## config.mk

```make
export PLATFORM = ihp-sg13g2
export DESIGN_NAME = oled_pixel_streamer
export DESIGN_NICKNAME = d
export VERILOG_FILES = /design/src/rtl/oled_pixel_streamer.sv
export SDC_FILE = /design/constraint.sdc
export NUM_CORES = 1
export LEC_CHECK = 0
export ABC_AREA = 1
export BUFFER_PORTS_ARGS = -buffer_cell sg13g2_buf_2
export CAP_MARGIN = 10
export CORE_MARGIN = 17
export CORE_UTILIZATION = 55
export CTS_CLUSTER_DIAMETER = 40
export DETAILED_ROUTE_END_ITERATION = 16
export HOLD_SLACK_MARGIN = 0.05
export PLACE_DENSITY = 0.84
export SLEW_MARGIN = 20
export SYNTH_ARGS = -nofsm -noshare
export SYNTH_HDL_FRONTEND = slang
export SYNTH_SLANG_ARGS = --single-unit
```

## constraint.sdc

```tcl
create_clock -name clock -period 1.6 [get_ports clock]
set_clock_uncertainty 0.2 [all_clocks]
set_input_delay 0.32 -clock clock [delete_from_list [all_inputs] [get_ports clock]]
set_output_delay 0.32 -clock clock [all_outputs]
set_load 0.05 [all_outputs]
```

## src/rtl/oled_pixel_streamer.sv

```systemverilog
// SSD1331 PmodOLED SPI driver: power-up and init command sequence, then an endless
// RGB565 pixel stream that prefetches pixel_data one pixel ahead of the shifter.
module oled_pixel_streamer #(
  parameter int CLK_DIV         = 1,
  parameter int PIXEL_LATENCY   = 2,
  parameter int POWERUP_CYCLES  = 20000,
  parameter int RESET_CYCLES    = 20,
  parameter int VCC_WAIT_CYCLES = 25000,
  parameter int FRAME_PIXELS    = 6144
) (
  input  logic        clock,
  input  logic        resetn,
  input  logic [15:0] pixel_data,
  output logic [12:0] pixel_index,
  output logic        sample_pixel,
  output logic        frame_begin,
  output logic        sending_pixels,
  output logic        cs,
  output logic        sclk,
  output logic        sdin,
  output logic        d_cn,
  output logic        resn,
  output logic        vccen,
  output logic        pmoden
);
  localparam int ROM_LEN = 43;
  localparam int CMAX0   = (POWERUP_CYCLES > VCC_WAIT_CYCLES) ? POWERUP_CYCLES : VCC_WAIT_CYCLES;
  localparam int CMAX    = (CMAX0 > RESET_CYCLES) ? CMAX0 : RESET_CYCLES;
  localparam int CW      = $clog2(CMAX + 1);
  localparam int DW      = (CLK_DIV > 1) ? $clog2(CLK_DIV) : 1;
  localparam int PW      = $clog2(32 * CLK_DIV + 1);

  typedef enum logic [2:0] {PWR_OFF, RST_LO, RST_HI, INIT, VCC_ON, DISP_ON, STREAM} state_t;

  function automatic logic [7:0] rom_byte(input logic [5:0] i);
    case (i)
      6'd0:  rom_byte = 8'hAE; 6'd1:  rom_byte = 8'hA0; 6'd2:  rom_byte = 8'h72;
      6'd3:  rom_byte = 8'hA1; 6'd4:  rom_byte = 8'h00; 6'd5:  rom_byte = 8'hA2;
      6'd6:  rom_byte = 8'h00; 6'd7:  rom_byte = 8'hA4; 6'd8:  rom_byte = 8'hA8;
      6'd9:  rom_byte = 8'h3F; 6'd10: rom_byte = 8'hAD; 6'd11: rom_byte = 8'h8E;
      6'd12: rom_byte = 8'hB0; 6'd13: rom_byte = 8'h0B; 6'd14: rom_byte = 8'hB1;
      6'd15: rom_byte = 8'h31; 6'd16: rom_byte = 8'hB3; 6'd17: rom_byte = 8'hF0;
      6'd18: rom_byte = 8'h8A; 6'd19: rom_byte = 8'h64; 6'd20: rom_byte = 8'h8B;
      6'd21: rom_byte = 8'h78; 6'd22: rom_byte = 8'h8C; 6'd23: rom_byte = 8'h64;
      6'd24: rom_byte = 8'hBB; 6'd25: rom_byte = 8'h3A; 6'd26: rom_byte = 8'hBE;
      6'd27: rom_byte = 8'h3E; 6'd28: rom_byte = 8'h87; 6'd29: rom_byte = 8'h06;
      6'd30: rom_byte = 8'h81; 6'd31: rom_byte = 8'h91; 6'd32: rom_byte = 8'h82;
      6'd33: rom_byte = 8'h50; 6'd34: rom_byte = 8'h83; 6'd35: rom_byte = 8'h7D;
      6'd36: rom_byte = 8'h2E; 6'd37: rom_byte = 8'h15; 6'd38: rom_byte = 8'h00;
      6'd39: rom_byte = 8'h5F; 6'd40: rom_byte = 8'h75; 6'd41: rom_byte = 8'h00;
      6'd42: rom_byte = 8'h3F;
      default: rom_byte = 8'h00;
    endcase
  endfunction

  state_t          state_q, state_d;
  logic [CW-1:0]   cnt_q, cnt_d;
  logic [5:0]      rom_ptr_q, rom_ptr_d;
  logic            busy_q, busy_d, hi_q, hi_d, run_q, run_d;
  logic [DW-1:0]   div_q, div_d;
  logic [3:0]      bits_left_q, bits_left_d;
  logic [15:0]     sh_q, sh_d, hold_q, hold_d;
  logic [PW-1:0]   pix_cyc_q, pix_cyc_d;
  logic [12:0]     idx_q, idx_d, idx_next;
  logic            samp_q, samp_d, fb_q, fb_d, send_q, send_d;
  logic            cs_q, cs_d, sclk_q, sclk_d, sdin_q, sdin_d, dcn_q, dcn_d;
  logic            resn_q, resn_d, vcc_q, vcc_d, pmod_q, pmod_d;
  logic            bit_end, unit_done, wrap, load_en;
  logic [15:0]     load_word;
  logic [3:0]      load_bits;

  assign bit_end   = busy_q && hi_q && (div_q == DW'(CLK_DIV - 1));
  assign unit_done = bit_end && (bits_left_q == 4'd0);
  assign wrap      = (idx_q == 13'(FRAME_PIXELS - 1));
  assign idx_next  = wrap ? 13'd0 : idx_q + 13'd1;

  always_comb begin
    state_d = state_q;  cnt_d = cnt_q;  rom_ptr_d = rom_ptr_q;
    busy_d = busy_q;  hi_d = hi_q;  run_d = run_q;  div_d = div_q;
    bits_left_d = bits_left_q;  sh_d = sh_q;  hold_d = hold_q;  pix_cyc_d = pix_cyc_q;
    idx_d = idx_q;  samp_d = 1'b0;  fb_d = 1'b0;  send_d = send_q;
    cs_d = cs_q;  sclk_d = sclk_q;  sdin_d = sdin_q;  dcn_d = dcn_q;
    resn_d = resn_q;  vcc_d = vcc_q;  pmod_d = pmod_q;
    load_en = 1'b0;  load_word = 16'h0000;  load_bits = 4'd7;

    // Bit engine: low phase then high phase of CLK_DIV cycles each; sclk parks high when idle.
    if (busy_q) begin
      if (div_q == DW'(CLK_DIV - 1)) begin
        div_d = '0;
        if (!hi_q) begin
          hi_d = 1'b1;  sclk_d = 1'b1;
        end else if (bits_left_q != 4'd0) begin
          hi_d = 1'b0;  sclk_d = 1'b0;  sh_d = sh_q << 1;  sdin_d = sh_q[14];
          bits_left_d = bits_left_q - 4'd1;
        end else begin
          busy_d = 1'b0;
        end
      end else begin
        div_d = div_q + 1'b1;
      end
    end

    case (state_q)
      PWR_OFF: begin
        pmod_d = 1'b1;
        if (cnt_q == CW'(POWERUP_CYCLES)) begin
          state_d = RST_LO;  resn_d = 1'b0;  cnt_d = '0;
        end else cnt_d = cnt_q + 1'b1;
      end
      RST_LO: begin
        if (cnt_q == CW'(RESET_CYCLES - 1)) begin
          state_d = RST_HI;  resn_d = 1'b1;  cnt_d = '0;
        end else cnt_d = cnt_q + 1'b1;
      end
      RST_HI: begin
        if (cnt_q == CW'(RESET_CYCLES - 1)) begin
          state_d = INIT;  cs_d = 1'b0;  dcn_d = 1'b0;  rom_ptr_d = '0;
          load_en = 1'b1;  load_word = {rom_byte(6'd0), 8'h00};
        end else cnt_d = cnt_q + 1'b1;
      end
      INIT: begin
        if (unit_done) begin
          if (rom_ptr_q == 6'(ROM_LEN - 1)) begin
            state_d = VCC_ON;  cs_d = 1'b1;  vcc_d = 1'b1;  cnt_d = '0;
          end else begin
            rom_ptr_d = rom_ptr_q + 6'd1;
            load_en = 1'b1;  load_word = {rom_byte(rom_ptr_q + 6'd1), 8'h00};
          end
        end
      end
      VCC_ON: begin
        if (cnt_q == CW'(VCC_WAIT_CYCLES - 1)) begin
          state_d = DISP_ON;  cs_d = 1'b0;
          load_en = 1'b1;  load_word = 16'hAF00;
        end else cnt_d = cnt_q + 1'b1;
      end
      DISP_ON: begin
        if (unit_done) begin
          state_d = STREAM;  dcn_d = 1'b1;  send_d = 1'b1;
          idx_d = 13'd0;  fb_d = 1'b1;  pix_cyc_d = '0;  run_d = 1'b0;
        end
      end
      default: begin
        pix_cyc_d = pix_cyc_q + 1'b1;
        if (pix_cyc_q == PW'(PIXEL_LATENCY - 1)) begin
          samp_d = 1'b1;  hold_d = pixel_data;
        end
        // Pixel start: shift the held word and request the next pixel in the same cycle.
        if ((!run_q && pix_cyc_q == PW'(PIXEL_LATENCY)) || (run_q && unit_done)) begin
          load_en = 1'b1;  load_word = hold_q;  load_bits = 4'd15;
          run_d = 1'b1;  pix_cyc_d = '0;  idx_d = idx_next;  fb_d = wrap;
        end
      end
    endcase

    if (load_en) begin
      busy_d = 1'b1;  hi_d = 1'b0;  div_d = '0;  sclk_d = 1'b0;
      sh_d = load_word;  sdin_d = load_word[15];  bits_left_d = load_bits;
    end
  end

  always_ff @(posedge clock) begin
    if (!resetn) begin
      state_q <= PWR_OFF;  cnt_q <= '0;  rom_ptr_q <= '0;
      busy_q <= 1'b0;  hi_q <= 1'b0;  run_q <= 1'b0;  div_q <= '0;
      bits_left_q <= '0;  sh_q <= '0;  hold_q <= '0;  pix_cyc_q <= '0;
      idx_q <= '0;  samp_q <= 1'b0;  fb_q <= 1'b0;  send_q <= 1'b0;
      cs_q <= 1'b1;  sclk_q <= 1'b1;  sdin_q <= 1'b0;  dcn_q <= 1'b0;
      resn_q <= 1'b1;  vcc_q <= 1'b0;  pmod_q <= 1'b0;
    end else begin
      state_q <= state_d;  cnt_q <= cnt_d;  rom_ptr_q <= rom_ptr_d;
      busy_q <= busy_d;  hi_q <= hi_d;  run_q <= run_d;  div_q <= div_d;
      bits_left_q <= bits_left_d;  sh_q <= sh_d;  hold_q <= hold_d;  pix_cyc_q <= pix_cyc_d;
      idx_q <= idx_d;  samp_q <= samp_d;  fb_q <= fb_d;  send_q <= send_d;
      cs_q <= cs_d;  sclk_q <= sclk_d;  sdin_q <= sdin_d;  dcn_q <= dcn_d;
      resn_q <= resn_d;  vcc_q <= vcc_d;  pmod_q <= pmod_d;
    end
  end

  assign pixel_index    = idx_q;
  assign sample_pixel   = samp_q;
  assign frame_begin    = fb_q;
  assign sending_pixels = send_q;
  assign cs             = cs_q;
  assign sclk           = sclk_q;
  assign sdin           = sdin_q;
  assign d_cn           = dcn_q;
  assign resn           = resn_q;
  assign vccen          = vcc_q;
  assign pmoden         = pmod_q;
endmodule

```

Word-level counts from Yosys, hierarchy flattened
Memory sizes are Yosys's and may differ from the RTL's.
Cells that the tools add are included.
- add/sub/neg operators: 6
- shifts and indexed selects: 0
- multiply operators: 0
- $lt $le $gt $ge: 0
- divide/modulo/power cells: 0
- eq/ne operators: 24
- bitwise logic cells: 4
- mux-type cells: 85
- reduce and logical (&&, ||, !) cells: 39
- operators with widths (cell ; count):
    15-bit 2-to-1 mux ; 11
    16-bit 2-to-1 mux ; 5
    15-bit one-hot mux with 5 select lines ; 1
    16-bit one-hot mux with 4 select lines ; 1
    13-bit 2-to-1 mux ; 3
    1-bit 2-to-1 mux ; 35
    15-bit == test (second input constant) ; 2
    6-bit 2-to-1 mux ; 5
    4-bit 2-to-1 mux ; 7
    13-bit one-hot mux with 2 select lines ; 1
    6-bit one-hot mux with 2 select lines ; 2
    3-bit 2-to-1 mux ; 7
    2-bit inequality test (second input constant) ; 10
    3-bit one-hot mux with 6 select lines ; 1
    15-bit by 1-bit adder with 15-bit output (second input constant) ; 1
    15-bit by 5-bit == test with 1-bit output (second input constant) ; 1
    3-bit AND reduction ; 5
    2-bit nonzero test ; 7
    13-bit by 1-bit adder with 13-bit output (second input constant) ; 1
    13-bit == test (second input constant) ; 1
    6-bit by 1-bit adder with 6-bit output (second input constant) ; 2
    5-bit AND reduction ; 2
    1-bit one-hot mux with 2 select lines ; 4
    2-bit AND reduction ; 4
    29 further kinds ; 39
- word-level logic and storage cells: 181
- latch bits: 0
- memory bits (read-only): 512
- memories: 1
- input bits: 18
- register bits after elaboration: 92
- RAM bits: 0
- output and inout port bits: 23
- memories (name ; words ; bits a word ; rd ports ; clocked after memory_dff ; write ports ; line ; text):
    (no name shown) ; 64 ; 8 ; 1 ; 0 ; 0 ; 36 ; case (i)

Logic depth before layout (Yosys ltp)
Gate-level depths: netlist (run 1).
- word-level depth: 9
- mapped depth: 13
- gate-level depth less buffers: 12

Worst setup path after synthesis (run 1)
No wires, ideal clock.
- path type: register to register
- start point: reg idx_q[1] (netlist: pixel_index[1])
- end point: reg idx_q[12] (netlist: pixel_index[12])
- path slack: -0.080 ns
- arrival: 1.360 ns
- cell stages (with the launch flop): 10
- clock period less this slack: 1.680 ns
- buffers on the path: 0
- setup time: 0.119 ns
- required time: 1.281 ns
- path through: dfrbpq_1 -> nand3_1 -> nor3_2 -> nand4_1 -> nor2_1 -> nand2_1 -> nor2b_2 -> nand2_1 -> a21oi_1 -> nor2_1
- word-level cells in the longest chain between the ends: 4
- elaborated cells between the ends (all ways): 5
- classes of those cells: 1 x add/sub; 1 x eq/ne; 3 x mux
- ends and longest elaborated chain (element ; line ; text):
    start, declared ; 64 ; logic [12:0] idx_q, idx_d, idx_next;
    start signal, assigned ; 167 ; idx_q <= '0; samp_q <= 1'b0; fb_q <= 1'b0; send_q <= 1'b0;
    start signal, assigned ; 174 ; idx_q <= idx_d; samp_q <= samp_d; fb_q <= fb_d; send_q <= send_d;
    13-bit by 1-bit adder with 13-bit output / 13-bit == test (equally long branches) ; 75, 74 ;
    13-bit 2-to-1 mux (*) ; 75 ; assign idx_next = wrap ? 13'd0 : idx_q + 13'd1;
    13-bit 2-to-1 mux (*) ; 149 ; if ((!run_q && pix_cyc_q == PW'(PIXEL_LATENCY)) || (run_q && unit_done)) begin
    13-bit one-hot mux with 2 select lines (*) ; 103 ; case (state_q)
Every way passes the cells marked *; elsewhere a longest branch is shown, timed or not. The select of a mux whose other input is x is not followed.
A chain may end at the register's enable or synchronous reset.

Final worst setup path (run 1)
- start point: reg bits_left_q[1]
- end point: reg sh_q[12]
- word-level cells in the longest chain between the ends: 8
- elaborated cells between the ends (all ways): 17
- classes of those cells: 1 x eq/ne; 7 x mux; 9 x reduce/logical
- ends and longest elaborated chain (element ; line ; text):
    start, declared ; 61 ; logic [3:0] bits_left_q, bits_left_d;
    start signal, assigned ; 166 ; bits_left_q <= '0; sh_q <= '0; hold_q <= '0; pix_cyc_q <= '0;
    start signal, assigned ; 173 ; bits_left_q <= bits_left_d; sh_q <= sh_d; hold_q <= hold_d; pix_cyc_q <= pix_cyc_d;
    4-bit zero test ; 73 ; assign unit_done = bit_end && (bits_left_q == 4'd0);
    1-bit logical AND ; 73 ;
    1-bit logical AND ; 149 ;
    1-bit logical OR ; 149 ;
    1-bit 2-to-1 mux ; 149 ;
    1-bit one-hot mux with 4 select lines ; 103 ;
    2-bit by 1-bit inequality test with 1-bit output (no source line) / 2-bit nonzero test (equally long branches) ; n/a ;
    4-bit AND reduction (no source line) ; n/a ;
    end signal, assigned ; 166 ;
    end signal, assigned ; 173 ;
    end, declared ; 62 ; logic [15:0] sh_q, sh_d, hold_q, hold_d;
Parallel ways exist; a longest one is shown, timed or not.

==> results.json, run 1 <==
{
  "outcome": "finished with violations",
  "violations": "max-fanout violations, negative setup slack",
  "wl_metal3_um": 8690,
  "cap_violations": 0,
  "hold_ws_ns": 0.0900,
  "n_tap_cell": 0,
  "syn-instance-count": 709,
  "cpMostUsedCell": "nor2_2",
  "wl_per_cell_um": 23.3,
  "cts_made_buffers": 17,
  "setup_slack_ns": -0.102,
  "crit_path_start_kind": "flip-flop",
  "yosys_warnings": 1,
  "rsz0062_at_grt": "yes",
  "final-instance-count-excl-fill": 998,
  "areaGrowthSynthToFinish_pct": 33.3,
  "cp_cell_sequence": "nor2_2, nand3_1, nor3_2, nor2_2, nor2_2, nor3_2, nand2_2, buf_8, buf_16, o21ai_1, a21oi_1",
  "grt_pass1_wl_um": 32200,
  "ios": 41,
  "detail-route-antenna-nets": 0,
  "track_usage_pct": 9.68,
  "avgSynthCellArea_um2": 13.7,
  "numPlacedInstances": 898,
  "route.metal4.wl_um": 2520,
  "grt_pass1_vias": 5375,
  "synth_top_area_share_pct": 46.0,
  "powerDensity_nw_per_um2": 409,
  "ys_seq_area_share_pct": 46.0,
  "cp.arrival_ns": 1.70,
  "dp_hpwl_um": 14700,
  "clock_path_buffers": 2,
  "top_usage_layer": "Metal2",
  "end_kind": "flip-flop",
  "worst_pin_slew_ns": 0.224,
  "gr-usage-metal4_pct": 0,
  "power.leakage_nw": 349,
  "via_per_inst": 6.00,
  "num_rows": 34,
  "ys_top_cells_by_count": "nand2_1 (109), dfrbpq_1 (91), inv_1 (85), a21oi_1 (76), nor2_1 (75)",
  "yosys.cell_count.top_type": "nand2_1",
  "grt_max_degree": 17,
  "grt_overflow": 0,
  "start_util_pct": 57.1,
  "gp_congestion": 0.495,
  "synthFlopType": "dfrbpq_1",
  "drive_above_1_share_pct": 22.4,
  "nFillCells": 693,
  "drv_fanout": 1,
  "holdCritStartpoint": "vccen",
  "metal2_usage_pct": 26.6,
  "crit_slowest_cell": "nand3_1",
  "vdd_ir_drop_max_v": 0.00529,
  "core_area_um2": 17000,
  "antenna_cells": 0,
  "die_y_um": 167,
  "crit_start": "bits_left_q[1]",
  "finalSetupViolCount": 35,
  "dr.pass1.iters": 5,
  "post-place-ws_ns": -0.216,
  "required_ns": 1.60,
  "total_power_mw": 5.28,
  "post-route-util_pct": 76.1,
  "finalHoldViolCount": 0,
  "die_w_um": 167,
  "max_stage_delay_ns": 0.20,
  "use_metal3_pct": 13.7,
  "antenna_found_initial": 0,
  "r2r_start": "bits_left_q[1]",
  "fmax_mhz": 588,
  "finalMaxSlewViolations": 0,
  "port_buffers": 40,
  "nets": 1003,
  "synthDistinctLibCells": 32,
  "slew_headroom_pct": 91.1,
  "cts-root-buf": "buf_4",
  "ys_ff_latch": 91,
  "htreeDepth": 4,
  "min_path_type": "flip-flop to flip-flop",
  "path_class": "flip-flop to flip-flop",
  "dr_total_vias": 5992,
  "drt_iter0_drc": 479,
  "yosysTopAreaCell": "dfrbpq_1",
  "netlist_top_cells_area": "dfrbpq_1 (46%), nand2_1 (8.2%), a21oi_1 (7.1%)",
  "syn-cell-area_um2": 9690,
  "dieArea_um2": 27800,
  "cts_tree": "done",
  "period_share_pct": 106,
  "drc": 0,
  "path_clk_slew_ns": 0.04,
  "metal2_length_um": 12000,
  "critical_path.max_fanout": 7,
  "totalWireLength_um": 23200,
  "fin_crit_ns": 1.70,
  "clock_latency_ns": 0.34,
  "numClockSinks": 91
}
-- cell type report --
cell class	instances	area (um^2)	area share, %
clock inverter	5	27.2	0.211
timing repair buffer	193	1980	15.3
multi-input combinational	499	4740	36.7
sequential	91	4490	34.8
inverter	92	553	4.29
tie	91	660	5.11
clock buffer	27	464	3.60
-- cells by family (layout without fill, tap and decap cells) --
logic type                Yosys count  in the layout  share of synthesized area, %
AOI/OAI and AO/OA                 158            158                          15.1
xor gates and xnor gates           15             15                          2.25
buffers and inverters             118            317                          8.28
DFF                                91             91                          46.0
other                               1             91                        0.0749
and+or+nand+nor                   326            326                          28.2
-- placed cells by master (no fill, tap or decap), types with 4 or more instances in the layout --
cell type | Yosys | routed
nand2_2 | 9 | 34
nand3_1 | 39 | 39
nor2_2 | 14 | 33
dfrbpq_1 | 91 | 74
xnor2_1 | 12 | 12
nand2_1 | 109 | 84
dlygate4sd3_1 | 0 | 17
nand2b_1 | 6 | 6
buf_8 | 3 | 26
buf_4 | 5 | 7
inv_4 | 1 | 5
a21oi_2 | 0 | 4
nor3_1 | 38 | 20
a21oi_1 | 76 | 72
nor2b_1 | 15 | 13
nor3_2 | 3 | 21
tiehi | 1 | 91
inv_1 | 85 | 78
nor2_1 | 75 | 56
buf_2 | 6 | 56
dfrbpq_2 | 0 | 17
o21ai_1 | 64 | 64
nand4_1 | 8 | 8
buf_1 | 12 | 111
inv_2 | 6 | 14
a22oi_1 | 17 | 17
-- final timing paths --
check / to / slack (ns) / cells past startpoint
max: sh_q[12] / -0.10 / 11
min: vccen / 0.09 / 2
max reg2reg: sh_q[12] / -0.10 / 11
min reg2reg: vccen / 0.09 / 2
-- what timing repair did --
action / CTS / global route
hold buffers: 17 / 0
resized for setup: 20 / 121
pin swaps: 7 / 40
setup buffers: 8 / 44
endpoints found under the setup margin: 31 / 61
hold endpoints to repair: 17 / 0
-- flip-flops by register name (all words and copies together), names as in the netlist, 3 cells and up --
signal / flops
cnt_q: 15
pix_cyc_q: 6
rom_ptr_q: 6
state_q: 3
bits_left_q: 4
sh_q: 15
hold_q: 16
pixel_index: 13
-- per-layer routing --
layer	vias up	part of all wire (%)
Metal4	9	11
Metal3	415	37
Metal1	2887	-
Metal5	-	0.19
Metal2	2681	52
-- where the power goes --
part,switching (mW),internal [mW]
registers,0.0467,3.17
clock network,0.624,0.834
logic,0.366,0.237
-- per-stage QoR --
| step | TNS (ns) | instance area, um^2 |
|---|---|---|
| 2_1_floorplan | 0 | 10300 |
| 3_3_place_gp | -0.00102 | 11100 |
| 3_5_place_dp | -1.47 | 11100 |
| 4_1_cts | 0 | 12000 |
| 5_1_grt | -5.64 | 12900 |
| 6_report | -1.43 | 12900 |
-- critical path, delay by kind of cell (launching register included) --
kind / cells / cell delay (ns)
compound gates: 2 / 0.17
buf+inv: 2 / 0.17
flops: 1 / 0.19
simple gates: 7 / 0.84
Power figures use the tool's default switching activity.
==> run 2: changes to the inputs <==
clock period = 1.4 ns   (was 1.6 ns; I/O delays follow)
==> run 2 against run 1 <==
Effect of this change: power rose by 21%; critical endpoint is now sh_q[10]; largest cell class unchanged; largest power group unchanged; register-to-register slack got worse by 0.41 ns; critical path depth rose by 1; first-iteration DRC count rose by 92%; the flow still finishes with violations (max-fanout violations, negative setup slack); worst setup slack got worse by 0.41 ns; cell area rose by 15%; worst hold slack improved by 0.0051 ns; combinational power rose by 65%; global-route usage rose by 4.3 points.
==> results.json, run 2 (synthesis results as in run 1) <==
{
  "metal2_usage_pct": 39.7,
  "finalMaxSlewViolations": 0,
  "grt_pass1_vias": 6665,
  "crit_path_start_kind": "flip-flop",
  "grt_pass1_wl_um": 44800,
  "clock_latency_ns": 0.34,
  "required_ns": 1.42,
  "ios": 41,
  "worstRegToRegCells": 12,
  "core_area_um2": 17000,
  "cpMostUsedCell": "nor2_2",
  "gp_congestion": 0.487,
  "start_util_pct": 57.1,
  "path_class": "flip-flop to flip-flop",
  "regMostFlops": "hold_q",
  "largest_reg_flops": 16,
  "dp_hpwl_um": 16500,
  "drv_fanout": 1,
  "dr_total_vias": 7792,
  "via_per_inst": 6.78,
  "wl_per_cell_um": 32.5,
  "vdd_ir_drop_max_v": 0.0102,
  "worst_pin_slew_ns": 0.246,
  "setup_slack_ns": -0.512,
  "r2r_setup_slack_ns": -0.51,
  "cp_cell_sequence": "nor2_2, inv_2, nor2_2, nand2b_2, nand3_1, nand2_2, nor3_2, nand2_2, buf_8, buf_16, o21ai_1, nor2_2",
  "num_rows": 34,
  "power.leakage_nw": 291,
  "gr-usage-metal4_pct": 2.45,
  "detail-route-antenna-nets": 0,
  "powerDensity_nw_per_um2": 430,
  "cp.arrival_ns": 1.94,
  "die_y_um": 167,
  "nFillCells": 415,
  "rsz0062_at_grt": "yes",
  "violations": "max-fanout violations, negative setup slack",
  "port_buffers": 40,
  "outcome": "finished with violations",
  "period_share_pct": 137,
  "final-seq-area_um2": 4480,
  "drive_above_1_share_pct": 31.1,
  "areaGrowthSynthToFinish_pct": 53.9,
  "finalHoldViolCount": 0,
  "post-route-util_pct": 87.9,
  "fmax_mhz": 523,
  "min_path_type": "flip-flop to flip-flop",
  "top_usage_layer": "Metal2",
  "numClockSinks": 91,
  "dieArea_um2": 27800,
  "multi_input_area_um2": 5080,
  "max_stage_delay_ns": 0.21,
  "critical_path.max_fanout": 8,
  "drc": 0,
  "finalSetupViolCount": 90,
  "cts-root-buf": "buf_4",
  "cap_violations": 0,
  "antenna_found_initial": 0,
  "end_kind": "flip-flop",
  "die_w_um": 167,
  "layout_commonest_cell": "buf_1",
  "holdCritStartpoint": "cs",
  "min_to": "cs",
  "reg2reg_to": "sh_q[10]",
  "cts_made_buffers": 17,
  "crit_slowest_cell": "dfrbpq_2",
  "track_usage_pct": 14.0,
  "cts_tree": "done",
  "path_clk_slew_ns": 0.04,
  "slew_headroom_pct": 90.2,
  "nets": 1155,
  "layout.cells.most_common_list": "buf_1 (204), buf_2 (92), tiehi (91)",
  "totalWireLength_um": 37400,
  "r2r_start": "rom_ptr_q[2]",
  "n_tap_cell": 0,
  "use_metal3_pct": 17.0,
  "reg.largest.list": "hold_q: 16 flops, cnt_q: 15 flops, sh_q: 15 flops",
  "crit_family": "simple AND/OR/NAND/NOR gates",
  "worstHoldPathCells": 2,
  "fin_crit_ns": 1.91,
  "path_buf_inv": 3,
  "grt_max_degree": 17,
  "clock_path_buffers": 2,
  "htreeDepth": 4,
  "dr.pass1.iters": 5,
  "grt_overflow": 0,
  "antenna_cells": 0,
  "drt_iter0_drc": 918,
  "post-place-ws_ns": -0.447
}
[run 2: cell types whose count changed in the layout (fill, tap and decap cells not counted), sizes merged]
| cell | delta |
|---|---|
| buf | +152 |
[run 2: worst reg2reg max path: stages (launching register included)]
cell and delay (ns):
dfrbpq_2 0.21, nor2_2 0.09, inv_2 0.04, nor2_2 0.10, nand2b_2 0.12, nand3_1 0.11
nand2_2 0.13, nor3_2 0.19, nand2_2 0.15, buf_8 0.12, buf_16 0.08, o21ai_1 0.16
nor2_2 0.09
[run 2: layout make-up]
class / count / share of cell area, %
clock buffers: 27 / 3.11
clock inverters: 5 / 0.182
inverters: 92 / 3.97
multi-input cells: 499 / 34.1
flip-flops and latches: 91 / 30.1
tie cells: 91 / 4.43
repair buffers: 345 / 24.2
[run 2: per-stage QoR]
stage	hold WS (ns)	setup TNS, ns	power, mW	area [um^2]	cells
floorplan	0.0666	-2.01	4.01	10400	799
global placement	0.0804	-5.47	4.19	12200	1026
detailed placement	0.0836	-11.76	4.21	12200	1027
CTS	0.0937	-5.27	6.03	14000	1122
global route	0.114	-34.18	6.55	14900	1150
finish	0.0951	-29.88	6.41	14900	1150
[run 2: timing repair]
| item | CTS | global route |
|---|---|---|
| resized for setup | 144 | 137 |
| endpoints found under the hold margin | 22 | 0 |
| gates cloned | 0 | 0 |
| hold buffers | 17 | 0 |
| setup endpoints to repair | 80 | 89 |
| pin swaps | 57 | 62 |
| setup buffers | 50 | 52 |
[run 2: worst max-delay path by stage]
| stage | start | endpoint | slack [ns] | cells after the start |
|---|---|---|---|---|
| floorplan | pixel_index[1] | pixel_index[12] | -0.16 | 9 |
| global placement | cnt_q[1] | cnt_q[5] | -0.25 | 13 |
| detailed placement | cnt_q[14] | bits_left_q[3] | -0.45 | 11 |
| CTS | bits_left_q[0] | cnt_q[11] | -0.17 | 11 |
| global route | rom_ptr_q[2] | cnt_q[14] | -0.58 | 11 |
| finish | rom_ptr_q[2] | sh_q[10] | -0.51 | 12 |
[run 2: power breakdown]
| group | internal, mW | switching (mW) |
|---|---|---|
| combinational | 0.376 | 0.617 |
| clock | 0.955 | 0.788 |
| sequential | 3.62 | 0.0502 |
| total | 4.95 | 1.46 |
[run 2: layer usage]
layer / wire (um) / share of wire (%)
Metal5: 148 / 0.40
Metal4: 8860 / 24
Metal3: 12400 / 33
Metal2: 16000 / 43
